## src/rtl/iramsp_arb.sv

```systemverilog
`default_nettype none
// ============================================================================
// Module   : iramsp_arb
// Purpose  : Four-requester round-robin arbiter in front of a single-port RAM
//            with registered command and tagged 2-cycle read return.
// Options  : IRAMSP_ARB_WRPRI_EN - writes win over reads; round-robin per class
// Revision : 1.0 - initial release
// ============================================================================
module iramsp_arb #(
    parameter int ADDRBIT = 11,
    parameter int DEPTH   = 1536,
    parameter int WIDTH   = 32
) (
    input  logic                 clk,
    input  logic                 rst,
    input  logic                 test,
    input  logic [3:0]           req_vld,
    input  logic [3:0]           req_wr,
    input  logic [4*ADDRBIT-1:0] req_a,
    input  logic [4*WIDTH-1:0]   req_di,
    output logic [3:0]           req_ack,
    output logic [3:0]           rd_vld,
    output logic [WIDTH-1:0]     rd_do,
    output logic [3:0]           err_addr,
    output logic [ADDRBIT-1:0]   ram_a,
    output logic                 ram_we,
    output logic                 ram_re,
    output logic [WIDTH-1:0]     ram_di,
    input  logic [WIDTH-1:0]     ram_do
);

    localparam logic [31:0] c_DEPTH = 32'(DEPTH);

    logic [1:0]         r_last;
    logic [ADDRBIT-1:0] r_ram_a;
    logic               r_ram_we;
    logic               r_ram_re;
    logic [WIDTH-1:0]   r_ram_di;
    logic [3:0]         r_err_addr;
    logic [1:0]         r_rd_tag;
    logic               r_rd_pend;
    logic [1:0]         r_rd_tag2;
    logic               r_rd_pend2;

    logic [3:0]         w_cand;
    logic               w_any;
    logic [1:0]         w_sel;
    logic [1:0]         w_idx;
    logic               w_sel_wr;
    logic [ADDRBIT-1:0] w_sel_a;
    logic [WIDTH-1:0]   w_sel_di;
    logic               w_legal;

`ifdef IRAMSP_ARB_WRPRI_EN
    // Reads only compete when no write is pending anywhere.
    always_comb begin
        w_cand = req_vld;
        if (|(req_vld & req_wr)) begin
            w_cand = req_vld & req_wr;
        end
    end
`else
    always_comb begin
        w_cand = req_vld;
    end
`endif

    // Search starts one past the last winner; k=4 wraps back onto it.
    always_comb begin
        w_any = 1'b0;
        w_sel = 2'd0;
        w_idx = 2'd0;
        if (!rst && !test) begin
            for (int k = 1; k <= 4; k++) begin
                w_idx = r_last + 2'(k);
                if (!w_any && w_cand[w_idx]) begin
                    w_any = 1'b1;
                    w_sel = w_idx;
                end
            end
        end
    end

    assign w_sel_wr = req_wr[w_sel];
    assign w_sel_a  = req_a[int'(w_sel)*ADDRBIT +: ADDRBIT];
    assign w_sel_di = req_di[int'(w_sel)*WIDTH +: WIDTH];
    assign w_legal  = 32'(w_sel_a) < c_DEPTH;

    assign req_ack = w_any ? (4'b0001 << w_sel) : 4'b0000;

    always_ff @(posedge clk or posedge rst) begin
        if (rst) begin
            r_last     <= 2'd3;
            r_ram_a    <= '0;
            r_ram_we   <= 1'b0;
            r_ram_re   <= 1'b0;
            r_ram_di   <= '0;
            r_err_addr <= 4'b0000;
            r_rd_tag   <= 2'd0;
            r_rd_pend  <= 1'b0;
            r_rd_tag2  <= 2'd0;
            r_rd_pend2 <= 1'b0;
        end else begin
            r_ram_we   <= 1'b0;
            r_ram_re   <= 1'b0;
            r_err_addr <= 4'b0000;
            r_rd_pend  <= 1'b0;
            r_rd_tag2  <= r_rd_tag;
            r_rd_pend2 <= r_rd_pend;
            if (w_any) begin
                r_last <= w_sel;
                if (w_legal) begin
                    r_ram_a   <= w_sel_a;
                    r_ram_we  <= w_sel_wr;
                    r_ram_re  <= !w_sel_wr;
                    r_rd_pend <= !w_sel_wr;
                    r_rd_tag  <= w_sel;
                    if (w_sel_wr) begin
                        r_ram_di <= w_sel_di;
                    end
                end else begin
                    // Out-of-range access is consumed but never reaches the RAM.
                    r_err_addr <= 4'b0001 << w_sel;
                end
            end
        end
    end

    assign ram_a    = r_ram_a;
    assign ram_we   = r_ram_we;
    assign ram_re   = r_ram_re;
    assign ram_di   = r_ram_di;
    assign err_addr = r_err_addr;
    assign rd_vld   = r_rd_pend2 ? (4'b0001 << r_rd_tag2) : 4'b0000;
    assign rd_do    = ram_do;

endmodule
`default_nettype wire

```

## config.mk

```make
export PLATFORM = ihp-sg13g2
export DESIGN_NAME = iramsp_arb
export DESIGN_NICKNAME = d
export VERILOG_FILES = /design/src/rtl/iramsp_arb.sv
export SDC_FILE = /design/constraint.sdc
export NUM_CORES = 1
export LEC_CHECK = 0
export CAP_MARGIN = 10
export CORE_AREA = 20 20 130 133
export CTS_CLUSTER_SIZE = 5
export DETAILED_ROUTE_END_ITERATION = 10
export DIE_AREA = 0 0 150 153
export DONT_BUFFER_PORTS = 1
export PLACE_DENSITY = 0.76
export SYNTH_ARGS = -nofsm -noshare
export SYNTH_HDL_FRONTEND = slang
export SYNTH_SLANG_ARGS = --single-unit
```

## constraint.sdc

```tcl
create_clock -name clk -period 1.59 [get_ports clk]
set_input_delay 0.0795 -clock clk [delete_from_list [all_inputs] [get_ports clk]]
set_output_delay 0.0795 -clock clk [all_outputs]
set_load 0.02 [all_outputs]
```

==> results of run 1 <==
[timing repair]
action | in CTS | in global routing
gates resized for setup | 5 | 18
setup endpoints to repair | 48 | 51
hold buffers | 0 | 2
pin swaps | 5 | 7
setup buffers | 3 | 9
hold endpoints to repair | 0 | 2
[critical path, stage by stage (launching register included)]
cell      delay, ns
dfrbpq_2       0.20
and2_1         0.08
a221oi_1       0.21
buf_2          0.16
buf_1          0.09
mux2_1         0.16
a22oi_1        0.09
nand2b_1       0.10
a22oi_1        0.10
buf_8          0.13
buf_8          0.09
mux2_1         0.13
[where the power goes]
| group | internal [uW] | total (uW) | switching, uW |
|---|---|---|---|
| Combinational | 721 | 1210 | 487 |
| Clock | 209 | 494 | 285 |
| Sequential | 2580 | 3120 | 534 |
| Total | 3510 | 4820 | 1310 |
[worst paths after layout]
kind / cells after the start / slack [ns] / from / to
max: 11 / -0.07 / r_last[0] / ram_di[13]
min: 3 / 0.05 / req_di[31] / ram_di[31]
max reg2reg: 11 / -0.07 / r_last[0] / ram_di[13]
min reg2reg: 0 / 0.22 / r_rd_tag[0] / r_rd_tag2[0]
max in group asynchronous: 4 / 0.63 / rst / ram_di[26]
min in group asynchronous: 2 / 0.41 / rst / ram_a[10]
[Yosys cell counts]
library cell  number
mux2_1            87
dfrbpq_1          56
buf_1             47
a22oi_1           46
inv_1             45
o21ai_1           45
buf_2              8
nand2_1            8
nand2b_1           8
and2_1             7
nor2_1             7
a21oi_1            5
nor3_1             4
a21o_1             3
buf_16             3
nand4_1            3
nor2b_1            3
or2_1              3
a221oi_1           2
and3_1             2
and4_1             2
buf_4              2
buf_8              1
nand2_2            1
nand3_1            1
nor3_2             1
nor4_1             1
or3_1              1
[layout make-up]
| class | count | area (um^2) |
|---|---|---|
| Fill cell | 612 | 4830 |
| Multi-Input combinational cell | 240 | 3110 |
| Sequential cell | 56 | 2750 |
| Timing Repair Buffer | 88 | 934 |
| Inverter | 45 | 245 |
| Clock buffer | 9 | 131 |
[cell families (layout without fill, tap and decap cells)]
kind of cell    after synthesis  count (layout)  synth area share, %
buf+inv                     106             142                 12.7
mux                          87              87                 23.7
flops                        56              56                 41.1
simple gates                 52              52                 7.23
compound gates              101             101                 15.3
[routing by layer]
layer / wire [um] / vias to the layer above / share of wire [%] / track usage [%]
Metal5: 4 / - / 0.024 / 0
Metal4: 479 / 2 / 2.8 / 0.276
Metal3: 7380 / 137 / 43 / 14.6
Metal2: 9130 / 1407 / 54 / 23.8
Metal1: - / 1501 / - / -
[metrics by stage]
stage               cells  setup slack, ns  util, %
finish                438          -0.0653     59.8
global route          438           -0.145     59.8
CTS                   427          -0.0626     58.2
detailed placement    415          -0.0898     56.8
global placement      415          -0.0175     56.8
floorplan             402          0.00861        -
[state kept, by name, summed over array words and instances, names as in the netlist]
signal      flops
err_addr        4
r_last          2
r_rd_pend       1
r_rd_pend2      1
r_rd_tag        2
r_rd_tag2       2
ram_a          11
ram_di         32
ram_we          1
==> impl_metrics.toml, run 1 <==
[outcome]
outcome = "finished with violations"
violations = "setup timing"

[route]
route.detailed.drc = 0
totalWireLength_um = 17000
drtIter0Drc = 162
wire_per_inst_um = 38.8
viasPerCell = 6.96
num_vias = 3047
postRouteAntennaNets = 0
firstDrtPassIters = 5

[final_layout]
final_cell_mix = "87 x mux2_1, 54 x dfrbpq_1, 50 x buf_1"
final_common_cell = "mux2_1"
synthToLayoutAreaGrowth_pct = 7.45
n_antenna_cell = 0
final_area_um2 = 7170
nets = 655
drive_gt1_share_pct = 12.3

[yosys]
ys_ff_latch = 56
synth_top_area_share_pct = 41.1
avgSynthCellArea_um2 = 16.6
yosysTopAreaCell = "dfrbpq_1"
yosysSeqAreaShare_pct = 41.1
yosys-top-cells-area = "dfrbpq_1 41%, mux2_1 24%, a22oi_1 7.5%"
ys.warnings.count = 1
syn-num-nets = 617
synth_area_um2 = 6670
syn-instance-count = 402
yosysUniqueCellTypes = 28

[clocking]
clk_pin_slew_ns = 0.05
clock-sinks = 56
numCtsBuffers = 9
clk_path_buf_depth = 2
clk_latency_ns = 0.23
cts-root-buf = "buf_4"
htree_levels = 3
cts_tree = "done"

[die]
start_util_pct = 55.6
dieHeight_um = 153
tapCellCount = 0
num_rows = 29
die_area_um2 = 23000
core_area_um2 = 12000
io_pins = 304
fp.dieW_um = 150

[global_routing]
antenna_found_initial = 0
grt_max_degree = 9
grt_pass1_wl_um = 23400
grt_overflow = 0
grt_use_total_pct = 9.43
first_global_vias = 3003

[place]
io_buffers = 0
placed_area_um2 = 6810
gp_congestion = 0.592
place_hpwl_um = 14700

[sta]
final-hold-violation-count = 0
fmax_mhz = 604
fin_crit_sh_pct = 104
min_period_ns = 1.66
setup_slack_ns = -0.0653
final.setup.tns_ns = -1.79
relSlewSlack_pct = 90.1
setup_viol = 32
slew_viol_final = 0
rsz0062_at_grt = "true"
drv_fanout = 0
worst_pin_slew_ns = 0.249
holdWs_ns = 0.0516
skew_ns = 0.00488

[worst_setup_path]
endpoint_kind = "flip-flop"
critical_path_required_ns = 1.70
cp.arrival_ns = 1.77
criticalPathCategory = "reg2reg"
critPathMaxFanout = 8
cp-start-kind = "flip-flop"

[power_and_ir_drop]
power.leakage_uw = 0.350
powerDensity_nw_per_um2 = 672
power_uw = 4820
ir_worst_vdd_v = 0.00546

[flow_run]
max_cap_viol_count = 0

[worst_hold_path]
hold_path.class = "in2reg"
Note: power is estimated with default switching activity, not from simulation.
==> run 2, diff against run 1 <==
- clock period: 1.59 -> 1.5 ns (I/O delays scaled with it)
==> run 2 against run 1 <==
Effect of this change:
- the flow still finishes with violations (setup timing)
- final area is 3.4% higher
- hold slack worse by 0.035 ns
- non-clock buffer count is 8 higher
- sequential share of layout area is 1.2 points lower
- combinational power is 13% higher
- fmax is 5.9% lower
- clock-buffer cell count is 7 higher
- critical path depth stayed put
- sequential cell count stayed put
- power is 9.6% higher
- critical path type unchanged
==> impl_metrics.toml, run 2 (synthesis gave the netlist of run 1 again) <==
[outcome]
outcome = "finished with violations"
violations = "setup timing"

[sta]
final-hold-violation-count = 0
drv_fanout = 0
skew_ns = 0.00523
rsz0062_at_grt = "true"
final.setup.tns_ns = -10.43
worst_pin_slew_ns = 0.264
holdWs_ns = 0.0166
fmax_mhz = 569
setup_viol = 51
relSlewSlack_pct = 89.5
min_period_ns = 1.76
fin_crit_sh_pct = 117
setup_slack_ns = -0.259
slew_viol_final = 0

[worst_setup_path]
criticalPathCategory = "reg2reg"
critPathMaxFanout = 6
cp.arrival_ns = 1.88
critical_path_required_ns = 1.62
cp-start-kind = "flip-flop"
endpoint_kind = "flip-flop"

[route]
num_vias = 3175
postRouteAntennaNets = 0
wl_metal3_um = 7430
drtIter0Drc = 179
wl_metal2_um = 9850
totalWireLength_um = 17900
route.detailed.drc = 0
top_layer_used = "Metal4"
dr_wl_metal4_um = 630
wire_per_inst_um = 39.5
firstDrtPassIters = 4
viasPerCell = 7.01

[die]
core_area_um2 = 12000
start_util_pct = 55.6
fp.dieW_um = 150
die_area_um2 = 23000
io_pins = 304
dieHeight_um = 153
tapCellCount = 0
num_rows = 29

[final_layout]
n_antenna_cell = 0
nets = 663
multi_input_area_um2 = 3120
final_common_cell = "mux2_1"
drive_gt1_share_pct = 14.1
fillers = 624
largest_register_ffs = 32
final_cell_mix = "87 x mux2_1, 58 x buf_1, 54 x dfrbpq_1"
final-seq-area_um2 = 2750
synthToLayoutAreaGrowth_pct = 11.1

[clocking]
clk_pin_slew_ns = 0.05
htree_levels = 3
clock-sinks = 56
cts-root-buf = "buf_4"
hold_buffers = 0
clk_latency_ns = 0.23
clk_path_buf_depth = 2
numCtsBuffers = 9
cts_tree = "done"

[place]
place_hpwl_um = 15100
gp_congestion = 0.611
io_buffers = 0

[global_routing]
antenna_found_initial = 0
grt_max_degree = 9
grt_use_total_pct = 10.0
grt_pass1_wl_um = 24800
first_global_vias = 3080
grt_overflow = 0

[power_and_ir_drop]
power.leakage_uw = 0.335
ir_worst_vdd_v = 0.0156
powerDensity_nw_per_um2 = 713

[worst_hold_path]
hold_path.class = "in2reg"

[flow_run]
max_cap_viol_count = 0
==> run 2: cell types whose count changed in the layout (fill, tap and decap cells not counted), moves of 2 or more <==
cell / before / now
buf_8: 11 / 16
buf_1: 50 / 58
buf_4: 12 / 15
dlygate4sd3_1: 2 / 0
==> run 2: power breakdown <==
| part | switching, uW | total, uW | internal [uW] |
|---|---|---|---|
| clock | 326 | 601 | 274 |
| combinational | 540 | 1370 | 830 |
| sequential | 573 | 3310 | 2740 |
| total | 1440 | 5280 | 3840 |
==> run 2: metal layers <==
metal	GRT usage [%]	up-vias
Metal5	0	-
Metal1	-	1525
Metal4	0.158	0
Metal3	14.5	151
Metal2	26.8	1499
==> run 2: path summary, 6_finish.rpt <==
check / slack [ns] / end / start / cells after the start
max: -0.26 / ram_di[24] / r_last[0] / 11
min: 0.02 / r_rd_pend / req_wr[0] / 2
max reg2reg: -0.26 / ram_di[24] / r_last[0] / 11
min in group asynchronous: 0.15 / r_last[1] / rst / 1
min reg2reg: 0.21 / r_rd_tag2[1] / r_rd_tag[1] / 0
max in group asynchronous: 0.89 / ram_di[1] / rst / 3
==> run 2: cell type report <==
class	count	area share [%]
Timing Repair Buffer	96	15.1
Inverter	45	3.33
Clock buffer	16	2.45
Sequential cell	56	37.1
Multi-Input combinational cell	240	42.1
==> run 2: timing repair <==
action / in CTS / in global routing
pin swaps: 7 / 9
gates resized for setup: 16 / 13
cloned: 0 / 0
setup buffers: 16 / 6
endpoints found under the setup margin: 51 / 54
==> run 2: through the flow <==
stage | cell area, um^2 | worst slack, ns | utilization [%] | cells | total power [uW]
finish | 7410 | -0.259 | 61.8 | 453 | 5280
floorplan | 6680 | -0.0460 | - | 402 | 4200
detailed placement | 6880 | -0.248 | 57.3 | 417 | 4580
global route | 7410 | -0.336 | 61.8 | 453 | 5500
CTS | 7290 | -0.188 | 60.8 | 448 | 5260
global placement | 6880 | -0.159 | 57.3 | 417 | 4540
==> run 2: critical path: stages, from the launching register on <==
cell	delay, ns
dfrbpq_2	0.21
a21oi_2	0.06
a221oi_1	0.18
buf_2	0.15
and4_1	0.19
buf_1	0.09
a22oi_1	0.07
nand2b_1	0.11
a22oi_1	0.18
buf_4	0.17
buf_8	0.09
mux2_1	0.16
==> run 3, diff against run 2 <==
==> constraint.sdc (replaced) <==
create_clock -name clk -period 1.5 [get_ports clk]
set_input_delay 0.225 -clock clk [delete_from_list [all_inputs] [get_ports clk]]
set_output_delay 0.225 -clock clk [all_outputs]
set_load 0.02 [all_outputs]
==> run 3 against run 2 <==
Effect of this change:
- critical path type unchanged
- final area up 0.93%
- routed wire length down 2.1%
- global-route usage down 0.21 points
- utilization up 0.57 points
- sequential share of layout area down 0.34 points
- largest cell class unchanged
- the run still ends with setup timing unresolved
- clock-buffer cell count down 7
- die area unchanged
- clock skew down 0.0011 ns
- sequential cell count unchanged
- clock power down 12%
- worst setup slack better by 0.076 ns
==> impl_metrics.toml, run 3 (synthesis gave the netlist of run 1 again) <==
[outcome]
outcome = "finished with violations"
violations = "setup timing"

[worst_setup_path]
cp_slowest_cell = "dfrbpq_2"
critPathMaxFanout = 7
cp.arrival_ns = 1.80
cp-start-kind = "flip-flop"
r2r-end = "ram_di[16]"
cp_cell_sequence = "and2_1, a221oi_1, buf_1, buf_2, nor4_2, nand2b_1, nand2_1, a22oi_1, buf_4, buf_8, mux2_1"
r2r_setup_slack_ns = -0.18
criticalPathCategory = "reg2reg"
endpoint_kind = "flip-flop"
path_buf_inv = 4
crit_family = "simple AND/OR/NAND/NOR gates"
rr_worst_depth = 11
r2r-start = "r_last[0]"
critical_path_required_ns = 1.62
cpPeakStageDelay_ns = 0.21

[sta]
setup_slack_ns = -0.182
rsz0062_at_grt = "true"
drv_fanout = 0
fin_crit_sh_pct = 112
worst_pin_slew_ns = 0.254
fmax_mhz = 594
final-hold-violation-count = 0
relSlewSlack_pct = 89.9
min_period_ns = 1.68
setup_viol = 50
slew_viol_final = 0
skew_ns = 0.00418
final.setup.tns_ns = -7.39

[power_and_ir_drop]
ir_worst_vdd_v = 0.0108
powerDensity_nw_per_um2 = 698
power_uw = 5220
power.leakage_uw = 0.333

[global_routing]
antenna_found_initial = 0
grt_overflow = 0
grt_pass1_wl_um = 24500
grt_max_degree = 9
first_global_vias = 3102
grt_use_total_pct = 9.82

[die]
dieHeight_um = 153
fp.dieW_um = 150
num_rows = 29
tapCellCount = 0
io_pins = 304
start_util_pct = 55.6
core_area_um2 = 12000
die_area_um2 = 23000

[final_layout]
n_antenna_cell = 0
drive_gt1_share_pct = 16.1
largest_register_ffs = 32
final_cell_mix = "87 x mux2_1, 62 x buf_1, 54 x dfrbpq_1"
final_area_um2 = 7480
nets = 678
final_common_cell = "mux2_1"
synthToLayoutAreaGrowth_pct = 12.1

[route]
postRouteAntennaNets = 0
drtIter0Drc = 140
route.detailed.drc = 0
num_vias = 3124
totalWireLength_um = 17500
firstDrtPassIters = 4
viasPerCell = 6.78
wire_per_inst_um = 38.0

[worst_hold_path]
hp-start = "req_di[17]"
hold_path.class = "in2reg"
min_path_cells = 3
min_to = "ram_di[17]"

[place]
io_buffers = 0
placed_area_um2 = 7000
gp_congestion = 0.598
place_hpwl_um = 14800

[clocking]
cts_tree = "done"
clk_latency_ns = 0.23
htree_levels = 3
clock-sinks = 56
cts-root-buf = "buf_4"
clk_path_buf_depth = 2
numCtsBuffers = 9
clk_pin_slew_ns = 0.05

[flow_run]
max_cap_viol_count = 0
[run 3: changes by cell type in the layout (fill, tap and decap cells not counted), moves of 2 or more]
cell and delta:
buf_4 +4, inv_1 -2, nand2_2 +2, inv_2 +2, buf_1 +4, nand2_1 -2
[run 3: through the flow]
| step | worst slack [ns] | std cells | hold slack, ns | utilization, % |
|---|---|---|---|---|
| 6_report | -0.182 | 461 | 0.201 | 62.4 |
| 5_1_grt | -0.270 | 461 | 0.183 | 62.4 |
| 4_1_cts | -0.147 | 454 | 0.184 | 61.3 |
| 3_5_place_dp | -0.249 | 429 | 0.203 | 58.4 |
| 3_3_place_gp | -0.190 | 429 | 0.201 | 58.4 |
| 2_1_floorplan | -0.104 | 402 | 0.193 | - |
[run 3: per-layer routing]
layer	track usage [%]	vias up	wire length [um]
Metal5	0	-	7
Metal4	0.316	4	558
Metal3	15.0	120	7440
Metal2	25.0	1452	9520
Metal1	-	1548	-
[run 3: how the worst max path moves through the flow]
| stage | from | endpoint | slack [ns] | depth (start not counted) |
|---|---|---|---|---|
| after floorplan | req_vld[1] | ram_di[11] | -0.10 | 11 |
| after global placement | req_vld[1] | ram_di[14] | -0.19 | 10 |
| after detailed placement | req_vld[1] | ram_di[3] | -0.25 | 11 |
| after CTS | r_last[0] | ram_di[16] | -0.15 | 10 |
| after global routing | r_last[1] | ram_di[28] | -0.27 | 11 |
| final | r_last[0] | ram_di[16] | -0.18 | 11 |
[run 3: area by class of cell]
type	count	area [um^2]
Clock buffer	9	131
Fill cell	611	4520
Inverter	45	250
Multi-Input combinational cell	240	3140
Sequential cell	56	2750
Timing Repair Buffer	111	1220
[run 3: timing repair]
action / CTS / global route
endpoints found under the setup margin: 53 / 53
hold buffers: 0 / 0
resized for setup: 23 / 12
setup buffers: 18 / 7
pin swaps: 10 / 11
[run 3: report_power, final]
group	internal (uW)	total (uW)	switching, uW
sequential	2740	3310	569
clock	222	530	308
combinational	843	1390	542
[run 3: tightest hold or removal path, delay by kind of cell]
family	cells	cell delay, ns
compound gates	1	0.04
simple gates	1	0.03
mux	1	0.11
